**config.mk**
```make
export PLATFORM = asap7
export DESIGN_NAME = uart_char_rx
export DESIGN_NICKNAME = d
export VERILOG_FILES = /design/src/rtl/gps_pkg.sv /design/src/rtl/uart_rx_sync.sv /design/src/rtl/uart_char_rx.sv
export SDC_FILE = /design/constraint.sdc
export NUM_CORES = 1
export LEC_CHECK = 0
export BUFFER_PORTS_ARGS = -buffer_cell BUFx4_ASAP7_75t_R
export CAP_MARGIN = 20
export CORE_MARGIN = 3
export CORE_UTILIZATION = 60
export CORNER = TC
export CTS_CLUSTER_DIAMETER = 30
export CTS_CLUSTER_SIZE = 30
export DETAILED_ROUTE_END_ITERATION = 6
export GPL_TIMING_DRIVEN = 1
export PLACE_DENSITY = 0.89
export SLEW_MARGIN = 40
export SYNTH_ARGS = -nofsm -noshare
export SYNTH_HDL_FRONTEND = slang
export SYNTH_HIERARCHICAL = 1
export SYNTH_MINIMUM_KEEP_SIZE = 0
export SYNTH_SLANG_ARGS = --single-unit
export TNS_END_PERCENT = 10
```
**constraint.sdc**
```tcl
# times in ps, capacitances in fF
create_clock -name i_clk -period 360 [get_ports i_clk]
set_input_delay 36 -clock i_clk [delete_from_list [all_inputs] [get_ports i_clk]]
set_output_delay 36 -clock i_clk [all_outputs]
set_load 2 [all_outputs]
```
**src/rtl/gps_pkg.sv**
```systemverilog
// Shared definitions for the GPS receive path: UART receiver states, default
// bit timing and the ASCII framing characters the NMEA parser looks for.
package gps_pkg;

  typedef enum logic [2:0] {
    IDLE      = 3'd0,
    START     = 3'd1,
    DATA      = 3'd2,
    STOP      = 3'd3,
    WAIT_IDLE = 3'd4
  } rx_state_e;

  // 50 MHz system clock, 9600 baud GPS UART
  localparam int CLKS_PER_BIT_9600 = 5208;

  localparam logic [7:0] ASCII_DOLLAR = 8'h24;
  localparam logic [7:0] ASCII_STAR   = 8'h2A;
  localparam logic [7:0] ASCII_COMMA  = 8'h2C;
  localparam logic [7:0] ASCII_CR     = 8'h0D;
  localparam logic [7:0] ASCII_LF     = 8'h0A;

endpackage

```
**src/rtl/uart_rx_sync.sv**
```systemverilog
// Two-flop synchroniser for the asynchronous UART line. Resets to the idle
// (high) level so releasing reset can never look like a start edge.
module uart_rx_sync (
  input  logic i_clk,
  input  logic i_rst,
  input  logic i_d,
  output logic o_q
);

  logic [1:0] sync_q;

  always_ff @(posedge i_clk or negedge i_rst) begin
    if (!i_rst) sync_q <= 2'b11;
    else        sync_q <= {sync_q[0], i_d};
  end

  assign o_q = sync_q[1];

endmodule

```
**src/rtl/uart_char_rx.sv**
```systemverilog
// 8N1 UART byte receiver: mid-bit sampling, one-cycle byte/frame-error strobes,
// and break suppression by waiting for the line to return high.
module uart_char_rx
  import gps_pkg::*;
#(
  parameter int CLKS_PER_BIT = CLKS_PER_BIT_9600,
  parameter int CNT_W        = $clog2(CLKS_PER_BIT)
) (
  input  logic       i_clk,
  input  logic       i_rst,
  input  logic       i_rx,
  output logic [7:0] o_char,
  output logic       o_finished,
  output logic       o_frame_err
);

  localparam logic [CNT_W-1:0] HALF_LAST = CNT_W'(CLKS_PER_BIT / 2 - 1);
  localparam logic [CNT_W-1:0] FULL_LAST = CNT_W'(CLKS_PER_BIT - 1);

  logic             rx_s;
  rx_state_e        state_q, state_d;
  logic [CNT_W-1:0] cnt_q, cnt_d;
  logic [2:0]       idx_q, idx_d;
  logic [7:0]       shift_q, shift_d;
  logic [7:0]       char_q, char_d;
  logic             fin_q, fin_d;
  logic             ferr_q, ferr_d;

  uart_rx_sync u_sync (
    .i_clk (i_clk),
    .i_rst (i_rst),
    .i_d   (i_rx),
    .o_q   (rx_s)
  );

  always_ff @(posedge i_clk or negedge i_rst) begin
    if (!i_rst) begin
      state_q <= IDLE;
      cnt_q   <= '0;
      idx_q   <= '0;
      shift_q <= '0;
      char_q  <= '0;
      fin_q   <= 1'b0;
      ferr_q  <= 1'b0;
    end else begin
      state_q <= state_d;
      cnt_q   <= cnt_d;
      idx_q   <= idx_d;
      shift_q <= shift_d;
      char_q  <= char_d;
      fin_q   <= fin_d;
      ferr_q  <= ferr_d;
    end
  end

  always_comb begin
    state_d = state_q;
    cnt_d   = cnt_q;
    idx_d   = idx_q;
    shift_d = shift_q;
    char_d  = char_q;
    fin_d   = 1'b0;
    ferr_d  = 1'b0;
    case (state_q)
      IDLE: begin
        if (!rx_s) begin
          state_d = START;
          cnt_d   = '0;
        end
      end
      // Re-check the start bit at its middle; a short low pulse is discarded.
      START: begin
        if (cnt_q == HALF_LAST) begin
          cnt_d = '0;
          if (!rx_s) begin
            state_d = DATA;
            idx_d   = '0;
          end else begin
            state_d = IDLE;
          end
        end else begin
          cnt_d = cnt_q + 1'b1;
        end
      end
      DATA: begin
        if (cnt_q == FULL_LAST) begin
          cnt_d   = '0;
          shift_d = {rx_s, shift_q[7:1]};
          idx_d   = idx_q + 3'd1;
          if (idx_q == 3'd7) state_d = STOP;
        end else begin
          cnt_d = cnt_q + 1'b1;
        end
      end
      // Leaving at mid-stop-bit leaves half a bit of slack to catch the next start edge.
      STOP: begin
        if (cnt_q == FULL_LAST) begin
          cnt_d = '0;
          if (rx_s) begin
            char_d  = shift_q;
            fin_d   = 1'b1;
            state_d = IDLE;
          end else begin
            ferr_d  = 1'b1;
            state_d = WAIT_IDLE;
          end
        end else begin
          cnt_d = cnt_q + 1'b1;
        end
      end
      WAIT_IDLE: begin
        if (rx_s) state_d = IDLE;
      end
      default: state_d = IDLE;
    endcase
  end

  assign o_char      = char_q;
  assign o_finished  = fin_q;
  assign o_frame_err = ferr_q;

endmodule

```
## After elaboration in Yosys (flattened, before gate mapping)

Cells that the tools add are included.
Widths: inputs -> output; s select.

- Memory bits (writable): 0
- Memories: 0
- Flip-flop bits (word level): 39
- Latch bits: 0
- Word-level logic and storage cells: 56
- Input bits: 3
- Bits in read-only memories: 0

- $add $sub $neg: 2
- Multiplexer cells: 23
- $mul: 0
- Eq/ne operators: 14
- Div/mod/pow operators: 0
- Magnitude comparators: 0
- Shift-type cells: 0
- Reductions and logical operators: 9
- Bitwise operators: 0

Operators by type and width:

| kind | number |
|---|---|
| $mux 13 | 3 |
| $pmux 13 s3 | 1 |
| $mux 3 | 10 |
| $pmux 3 s5 | 1 |
| $add 13x1->13 const B | 1 |
| $eq 13x12->1 const B | 1 |
| $eq 13x13->1 const B | 1 |
| $ne 2x2->1 const B | 6 |
| $eq 3x2->1 const B | 2 |
| $eq 3x3->1 const B | 2 |
| $mux 1 | 6 |
| $pmux 3 s2 | 1 |
| $reduce_and 6->1 | 1 |
| $reduce_and 2->1 | 2 |
| $reduce_and 4->1 | 1 |
| $add 3x1->3 const B | 1 |
| $eq 3x1->1 const B | 1 |
| $logic_not 3->1 | 1 |
| $reduce_and 3->1 | 1 |
| $reduce_bool 3->1 | 1 |
| $mux 2 | 1 |
| $ne 2x1->1 const B | 1 |
| $reduce_bool 2->1 | 1 |
| $reduce_or 2->1 | 1 |

## Depth between registers and ports, before layout

Gate-level depths: netlist of run 1.

- Depth after elaboration: 4
- Gate-level depth with buffers: 7

## By module

Netlist of run 1, hierarchy kept.

By module, submodules not included:

| module | cells each | sequential area each (um2) | area an instance (um2) | instances |
|---|---|---|---|---|
| uart_char_rx | 191 | 14.026 | 28.169 | 1 |
| uart_rx_sync | 5 | 0.758 | 0.948 | 1 |

## Worst setup path before layout of run 1

OpenSTA, ideal clock, no wires.

- Path type: reg2reg
- From: reg cnt_q[0]
- To: reg cnt_q[11]
- Stages on the path, launching flop included: 6
- Path slack: 49.7 ps
- Period minus slack after synthesis: 310.3 ps
- Data required time: 341.2 ps
- Data arrival time: 291.6 ps
- Buffers on the path: 0
- Cell sequence: DFFASRHQNx1 OR3x1 OR5x1 OR5x1 XOR2x2 AND2x2

- Longest elaborated chain between the ends: 3
- Elaborated cells on any way between the ends: 6

Ends and longest elaborated chain:

| element | line | RTL |
|---|---|---|
| start: declaration | uart_char_rx.sv:22 | `logic [CNT_W-1:0] cnt_q, cnt_d;` |
| start signal: assignment | uart_char_rx.sv:47 | `cnt_q <= cnt_d;` |
| $add 13x1->13 (tied with other cells) | uart_char_rx.sv:82, uart_char_rx.sv:92, uart_char_rx.sv:108 |  |
| $mux 13, on equally long branches | uart_char_rx.sv:73, uart_char_rx.sv:86, uart_char_rx.sv:97 |  |
| $pmux 13 s3 (*) | uart_char_rx.sv:64 | `case (state_q)` |

Every way passes the cells marked *; elsewhere a longest branch is shown, timed or not.
A chain may end at the register's enable or synchronous reset.

## Worst setup path in the final report of run 1

- From: reg cnt_q[2]
- To: reg cnt_q[11]

Same word-level chain as after synthesis.

==> flow_metrics.py, run 1 <==
metrics = {
    "detailed_routing": {
        "postRouteAntennaNets": 0,
        "viasPerCell": 6.57,
        "drtPass1Iterations": 3,
        "drc": 0,
        "routed_wl_um": 488,
        "drt-initial-drc-count": 28,
        "vias": 1984,
        "drt-wirelength-per-cell_um": 1.62,
    },
    "global_routing": {
        "grt_pass1_vias": 1783,
        "grt_max_degree": 40,
        "grt_pass1_wl_um": 833,
        "grt_overflow_total": 0,
        "grtUsageTotal_pct": 3.77,
    },
    "floorplanning": {
        "initial_core_util_pct": 65.0,
        "io_pins": 13,
        "row_count": 24,
        "core_um2": 44.8,
        "dieArea_um2": 168,
        "die-height_um": 13.0,
        "die_x_um": 13.0,
    },
    "worst_setup_path": {
        "worstPathMaxFanout": 5,
        "cp.arrival_ps": 370,
        "endpoint_kind": "register",
        "worstSetupEndpoint": "cnt_q[11]",
        "r2r-end": "cnt_q[11]",
        "worstPathRequired_ps": 401,
        "rrSetupSlack_ps": 31,
        "crit_start": "cnt_q[2]",
        "r2r_start": "cnt_q[2]",
        "reg2regPathDepth": 5,
        "startpoint_type": "register",
        "crit_type": "register to register",
    },
    "cts": {
        "cts_max_path_buffers": 2,
        "cts-buffers-inserted": 5,
        "cts_resized": 0,
        "postCtsSetupBuffers": 0,
        "cts_root_buf": "BUFx2",
        "clock_sinks": 39,
        "holdBufCountCts": 3,
        "cts_tree": "built",
        "clk_pin_slew_ps": 41,
        "h-tree-depth": 2,
        "worstSkewPairLatency_ps": 56,
    },
    "place": {
        "pre_cts_slack_ps": 41.0,
        "hpwl_um": 365,
        "place_congestion": 0.497,
        "placedInstanceArea_um2": 33.3,
        "numPortBuffers": 12,
    },
    "timing": {
        "setup_viol": 0,
        "min_period_ps": 329,
        "max_slew_margin_pct": 69.4,
        "period_share_pct": 91.3,
        "tightest_slew_ps": 98.1,
        "tns_ps": 0,
        "max_freq_ghz": 3.04,
        "hold_violations": 0,
        "fin_skew_ps": 6.67,
        "fin_ws_ps": 31.3,
        "grt_setup_unrepaired": "false",
        "slew_violations": 0,
    },
    "final_layout": {
        "design_area_um2": 34.2,
        "fin_nets": 256,
        "nFillCells": 217,
        "drive_above_1_share_pct": 27.6,
        "num_antenna_cells": 0,
        "area_delta_synth_final_pct": 17.5,
    },
    "logic_synthesis": {
        "yosysWarnings": 33,
        "ys_types": 28,
        "post_synth.cell_area_avg_um2": 0.149,
        "syn_inst": 196,
        "synth-seq-cells": 39,
        "yosysSeqAreaShare_pct": 50.8,
        "syn_area_um2": 29.1,
    },
    "outcome": {
        "status": "finished clean",
    },
    "pwr": {
        "powerDensity_nw_per_um2": 4510,
        "p_leak_nw": 27.4,
        "ir_drop_v": 0.00148,
    },
    "job": {
        "cap_violations": 0,
    },
    "worst_hold_path": {
        "hold_class": "primary input to async pin",
    },
}
registers in the layout, indices dropped and copies added, names as in the netlist:
| signal | count |
|---|---|
| cnt_q | 13 |
| o_char | 8 |
| shift_q | 8 |
| idx_q | 3 |
| state_q | 3 |
| u_sync/sync_q | 2 |
| o_finished | 1 |
| o_frame_err | 1 |
critical path: stages, from the launching register on:
cell and delay [ps]:
DFFASRHQNx1 83, OR3x1 41, OR5x1 63, OR5x1 67
XOR2x2 41, AND2x2 19
layer usage:
layer,global-route usage (%),vias up,routed length (um)
M1,-,742,-
M5,1.35,0,15
M7,0,-,0
M3,7.74,142,252
M6,0,0,0
M2,8.10,1082,168
M4,1.05,18,52
how the worst min path moves through the flow:
stage	startpoint	end	slack, ps
after floorplan	i_rst	u_sync/sync_q[0]	9
after global placement	i_rx	u_sync/sync_q[0]	49
after detailed placement	i_rx	u_sync/sync_q[0]	49
after CTS	i_rst	o_finished	4
after global routing	i_rst	o_finished	2
final	i_rst	o_char[1]	2
cells in the mapped netlist:
cell type,n,area (um^2)
AND2x2,16,1.40
AND3x1,16,1.40
AND3x2,1,0.102
AND4x1,1,0.102
AND5x1,2,0.233
AO21x1,8,0.700
AO221x1,1,0.146
AOI211x1,1,0.175
AOI21x1,7,0.816
BUFx2,5,0.365
BUFx3,1,0.0875
DFFASRHQNx1,39,14.8
INVx1,22,0.962
INVx3,2,0.146
NAND2x1,19,1.66
NOR2x1,2,0.175
NOR3x1,2,0.321
OA211x2,1,0.117
OA21x2,13,1.33
OA31x2,1,0.219
OAI21x1,4,0.467
OR2x2,4,0.350
OR3x1,8,0.700
OR4x1,3,0.306
OR5x1,10,1.17
TIEHIx1,2,0.0875
XNOR2x2,2,0.321
XOR2x2,3,0.481
cell type report:
type	instances	area, um^2	area share [%]
well taps	48	1.40	4.09
repair buffers	19	1.79	5.24
flip-flops and latches	39	14.8	43.2
tie cells	39	1.71	4.99
inverters	24	1.11	3.24
multi-input cells	125	12.7	37.1
clock buffers	6	0.569	1.66
clock inverters	2	0.175	0.511
per-stage QoR:
step / std cells / utilization [%] / total power [mW] / hold WS, ps
after detailed placement: 291 / 74.3 / 0.0831 / 48.8
final: 302 / 76.4 / 0.154 / 2.20
after CTS: 302 / 76.4 / 0.155 / 4.34
after floorplan: 233 / - / 0.0801 / 9.33
after global routing: 302 / 76.4 / 0.159 / 1.84
after global placement: 291 / 74.3 / 0.0831 / 48.6
cell usage in the layout (no fill, tap or decap), types with 2 or more instances in the layout:
master / instances
AND2x2: 16
AND3x1: 16
AND5x1: 2
AO21x1: 8
AOI21x1: 7
BUFx2: 8
BUFx3: 4
BUFx4: 12
DFFASRHQNx1: 39
INVx1: 22
INVx3: 3
NAND2x1: 19
NOR2x1: 2
NOR3x1: 2
OA21x2: 13
OAI21x1: 4
OR2x2: 4
OR3x1: 8
OR4x1: 3
OR5x1: 10
TIEHIx1: 39
XNOR2x2: 2
XOR2x2: 3
report_power, final:
group	total [mW]	internal, mW	switching (mW)	leakage, nW
Sequential	0.0734	0.0731	0.000256	5.75
Combinational	0.00753	0.00142	0.00609	20.8
Clock	0.0736	0.0287	0.0448	0.853
Total	0.154	0.103	0.0512	27.4
logic make-up after synthesis:
| group | synth area share, % |
|---|---|
| buffers and inverters | 5.36 |
| AO/OA/AOI/OAI | 13.6 |
| XOR/XNOR | 2.75 |
| other | 0.300 |
| flip-flops | 50.8 |
| AND/OR/NAND/NOR | 27.2 |
Note: power is estimated with default switching activity, not from simulation.
==> run 2: changes to the inputs <==
==> constraint.sdc (replaced) <==
# times in ps, capacitances in fF
create_clock -name i_clk -period 360 [get_ports i_clk]
set_input_delay 54 -clock i_clk [delete_from_list [all_inputs] [get_ports i_clk]]
set_output_delay 54 -clock i_clk [all_outputs]
set_load 2 [all_outputs]
==> run 2 against run 1 <==
  * Via count fell by 1.3%
  * Final area down 0.43%
  * Sequential power about the same
  * Die area stayed put
  * Register-to-register slack about the same
  * Non-clock buffer count down 2
  * Sequential share of layout area increased by 0.18 points
  * Largest cell class unchanged
  * Highest routed layer unchanged
==> flow_metrics.py, run 2 (same netlist as run 1, synthesis figures left out) <==
metrics = {
    "floorplanning": {
        "core_um2": 44.8,
        "initial_core_util_pct": 65.0,
        "io_pins": 13,
        "die_x_um": 13.0,
        "die-height_um": 13.0,
        "row_count": 24,
        "dieArea_um2": 168,
    },
    "final_layout": {
        "num_antenna_cells": 0,
        "fin_cells": 300,
        "design_area_um2": 34.1,
        "largest_reg_flops": 13,
        "post-route-util_pct": 76.1,
        "fin_nets": 254,
        "multi_input_area_um2": 12.7,
        "area_delta_synth_final_pct": 17.0,
        "final_cell_mix": "DFFASRHQNx1 (39), TIEHIx1 (39), INVx1 (22), NAND2x1 (19)",
        "drive_above_1_share_pct": 27.0,
        "registers.top_by_ff_count": "cnt_q",
        "nFillCells": 217,
        "layout.area.seq_um2": 14.8,
    },
    "detailed_routing": {
        "drt-wirelength-per-cell_um": 1.62,
        "drt-initial-drc-count": 29,
        "viasPerCell": 6.53,
        "postRouteAntennaNets": 0,
        "routed_wl_um": 486,
        "drtPass1Iterations": 3,
        "drc": 0,
        "vias": 1958,
    },
    "cts": {
        "cts_resized": 0,
        "worstSkewPairLatency_ps": 56,
        "clk_pin_slew_ps": 41,
        "cts_tree": "built",
        "holdBufCountCts": 0,
        "cts_root_buf": "BUFx2",
        "cts-buffers-inserted": 5,
        "h-tree-depth": 2,
        "cts_max_path_buffers": 2,
        "clock_sinks": 39,
        "postCtsSetupBuffers": 0,
    },
    "worst_setup_path": {
        "rrSetupSlack_ps": 31,
        "endpoint_kind": "register",
        "reg2regPathDepth": 5,
        "cp_cell_sequence": "OR3x1 > OR5x1 > OR5x1 > XOR2x2 > AND2x2",
        "startpoint_type": "register",
        "crit_type": "register to register",
        "cp.arrival_ps": 371,
        "r2r-end": "cnt_q[11]",
        "r2r_start": "cnt_q[2]",
        "cp_num_buf_inv": 0,
        "max_stage_delay_ps": 83,
        "cpLargestDelayFamily": "simple AND/OR/NAND/NOR gates",
        "cpMostUsedCell": "OR5x1",
        "worstPathMaxFanout": 5,
        "worst_path_max_delay_cell": "DFFASRHQNx1",
        "worstPathRequired_ps": 401,
    },
    "timing": {
        "setup_viol": 0,
        "max_slew_margin_pct": 69.9,
        "max_freq_ghz": 3.04,
        "tightest_slew_ps": 96.3,
        "period_share_pct": 91.5,
        "min_period_ps": 329,
        "finalHoldWorstSlack_ps": 4.37,
        "fin_skew_ps": 6.45,
        "slew_violations": 0,
        "hold_violations": 0,
        "fin_ws_ps": 30.6,
        "grt_setup_unrepaired": "false",
        "tns_ps": 0,
    },
    "pwr": {
        "total_power_mw": 0.154,
        "powerDensity_nw_per_um2": 4520,
        "p_leak_nw": 27.3,
        "ir_drop_v": 0.00148,
    },
    "job": {
        "cap_violations": 0,
    },
    "place": {
        "place_congestion": 0.497,
        "dp_cells": 291,
        "numPortBuffers": 12,
        "hpwl_um": 365,
        "pre_cts_slack_ps": 41.0,
        "placedInstanceArea_um2": 33.3,
    },
    "global_routing": {
        "grtUsageTotal_pct": 3.76,
        "grt_overflow_total": 0,
        "grt_pass1_wl_um": 831,
        "grt_pass1_vias": 1766,
        "grt_max_degree": 40,
    },
    "outcome": {
        "status": "finished clean",
    },
    "worst_hold_path": {
        "hold_class": "primary input to async pin",
    },
}
[run 2: changes by cell type in the layout (fill, tap and decap cells not counted)]
cell	change
BUFx2	-2
[run 2: power by group]
part           total (mW)  switching, mW  internal (mW)
logic             0.00716        0.00600        0.00114
registers          0.0734       0.000256         0.0731
clock network      0.0736         0.0449         0.0287
[run 2: worst max path at each step]
stage	startpoint	to	slack (ps)	cells after the start
after global routing	cnt_q[2]	cnt_q[11]	24	5
after detailed placement	cnt_q[2]	cnt_q[11]	41	5
after CTS	cnt_q[2]	cnt_q[11]	33	5
final	cnt_q[2]	cnt_q[11]	31	5
after global placement	cnt_q[2]	cnt_q[11]	46	5
after floorplan	cnt_q[0]	cnt_q[11]	50	5
[run 2: routing by layer]
layer / wire (um) / up-vias / global-route usage, % / share of wire [%]
M1: - / 738 / - / -
M2: 166 / 1066 / 8.10 / 34
M3: 252 / 136 / 7.82 / 52
M4: 53 / 18 / 1.05 / 11
M5: 15 / 0 / 1.21 / 3.1
M6: 0 / 0 / 0 / 0
M7: 0 / - / 0 / 0
[run 2: final cells by class]
class,count,area share (%)
clock buffers,6,1.67
clock inverters,2,0.513
inverters,24,3.25
multi-input cells,125,37.2
flip-flops and latches,39,43.4
well taps,48,4.11
tie cells,39,5.01
repair buffers,17,4.84
==> run 3: changes to the inputs <==
CORE_ASPECT_RATIO = 1.25   (was default)
==> run 3 against run 2 <==
  * Count of clock-buffer cells in the layout grew 1
  * First-iteration DRC count grew 130%
  * Critical path depth is the same
  * Die area grew 0.30%
  * Non-clock buffer count is the same
  * Clock skew shrank 1.3 ps
  * Critical endpoint unchanged
==> flow_metrics.py, run 3 (same netlist as run 1, synthesis figures left out) <==
metrics = {
    "timing": {
        "hold_violations": 0,
        "period_share_pct": 91.6,
        "max_freq_ghz": 3.03,
        "slew_violations": 0,
        "tns_ps": 0,
        "min_period_ps": 330,
        "grt_setup_unrepaired": "false",
        "max_slew_margin_pct": 70.6,
        "finalHoldWorstSlack_ps": 9.59,
        "tightest_slew_ps": 94.1,
        "fin_skew_ps": 5.16,
        "setup_viol": 0,
    },
    "cts": {
        "clk_pin_slew_ps": 35,
        "cts-buffers-inserted": 5,
        "cts_tree": "built",
        "worstSkewPairLatency_ps": 53,
        "cts_max_path_buffers": 2,
        "cts_resized": 0,
        "clock_sinks": 39,
        "cts_root_buf": "BUFx2",
        "holdBufCountCts": 0,
        "h-tree-depth": 2,
        "postCtsSetupBuffers": 0,
    },
    "worst_hold_path": {
        "hold_class": "primary input to async pin",
    },
    "global_routing": {
        "grt_pass1_vias": 1760,
        "grt_overflow_total": 0,
        "grt_pass1_wl_um": 796,
        "grt_max_degree": 40,
        "grtUsageTotal_pct": 3.47,
    },
    "detailed_routing": {
        "drtPass1Iterations": 2,
        "routed_wl_um": 465,
        "vias": 1895,
        "postRouteAntennaNets": 0,
        "viasPerCell": 6.19,
        "drc": 0,
        "drt-initial-drc-count": 66,
        "drt-wirelength-per-cell_um": 1.52,
    },
    "final_layout": {
        "post-route-util_pct": 76.5,
        "design_area_um2": 34.3,
        "drive_above_1_share_pct": 27.0,
        "final_cell_mix": "DFFASRHQNx1 (39), TIEHIx1 (39), INVx1 (22), NAND2x1 (19)",
        "fin_nets": 254,
        "registers.top_by_ff_count": "cnt_q",
        "largest_reg_flops": 13,
        "num_antenna_cells": 0,
        "nFillCells": 227,
        "area_delta_synth_final_pct": 17.9,
    },
    "floorplanning": {
        "io_pins": 13,
        "initial_core_util_pct": 64.9,
        "row_count": 27,
        "core_um2": 44.9,
        "die-height_um": 13.8,
        "die_x_um": 12.2,
        "dieArea_um2": 169,
    },
    "pwr": {
        "ir_drop_v": 0.00131,
        "p_leak_nw": 27.4,
        "total_power_mw": 0.158,
        "powerDensity_nw_per_um2": 4590,
    },
    "job": {
        "cap_violations": 0,
    },
    "worst_setup_path": {
        "worstPathRequired_ps": 398,
        "cp.arrival_ps": 367,
        "rrSetupSlack_ps": 30,
        "reg2regPathDepth": 5,
        "endpoint_kind": "register",
        "worstPathMaxFanout": 5,
        "r2r_start": "cnt_q[2]",
        "crit_type": "register to register",
        "startpoint_type": "register",
        "r2r-end": "cnt_q[11]",
    },
    "place": {
        "placedInstanceArea_um2": 33.4,
        "hpwl_um": 354,
        "numPortBuffers": 12,
        "place_congestion": 0.496,
    },
    "outcome": {
        "status": "finished clean",
    },
}
-- run 3: changes by cell type in the layout (fill, tap and decap cells not counted), sizes merged --
cell | previous run | this run
BUF | 23 | 24
INV | 26 | 25
-- run 3: worst max-delay path: stages, from the launching register on --
cell         delay, ps
DFFASRHQNx1         83
OR3x1               41
OR5x1               63
OR5x1               66
XOR2x2              41
AND2x2              19
-- run 3: final cells by class --
| type | instances | area (um^2) | share of cell area [%] |
|---|---|---|---|
| sequential | 39 | 14.8 | 43.1 |
| multi-input combinational | 125 | 12.7 | 37.0 |
| tie | 39 | 1.71 | 4.97 |
| timing repair buffer | 17 | 1.65 | 4.80 |
| tap | 54 | 1.57 | 4.59 |
| inverter | 24 | 1.11 | 3.23 |
| clock buffer | 7 | 0.744 | 2.17 |
| clock inverter | 1 | 0.0729 | 0.212 |
-- run 3: worst max path at each step --
stage / from / to / depth (start not counted)
floorplan: cnt_q[0] / cnt_q[11] / 5
global placement: cnt_q[2] / cnt_q[11] / 5
detailed placement: cnt_q[2] / cnt_q[11] / 5
CTS: cnt_q[2] / cnt_q[11] / 5
global route: cnt_q[2] / cnt_q[11] / 5
finish: cnt_q[2] / cnt_q[11] / 5
-- run 3: per-stage QoR --
| step | std cells | worst slack (ps) |
|---|---|---|
| after floorplan | 233 | 49.7 |
| after global placement | 297 | 44.6 |
| after detailed placement | 297 | 38.8 |
| after CTS | 305 | 31.9 |
| after global routing | 306 | 21.8 |
| final | 306 | 30.1 |
-- run 3: report_power, final --
part / leakage (nW) / switching, mW / internal, mW
registers: 5.75 / 0.000249 / 0.0733
clock network: 0.964 / 0.0408 / 0.0361
logic: 20.7 / 0.00598 / 0.00114
-- run 3: per-layer routing --
metal	vias to the layer above	part of all wire, %	GRT usage [%]	wire length [um]
M7	-	0	0	0
M6	0	0	0	0
M5	0	2.2	1.04	10
M4	11	6.2	1.06	29
M3	74	55	7.25	254
M2	1072	37	7.36	172
M1	738	-	-	-
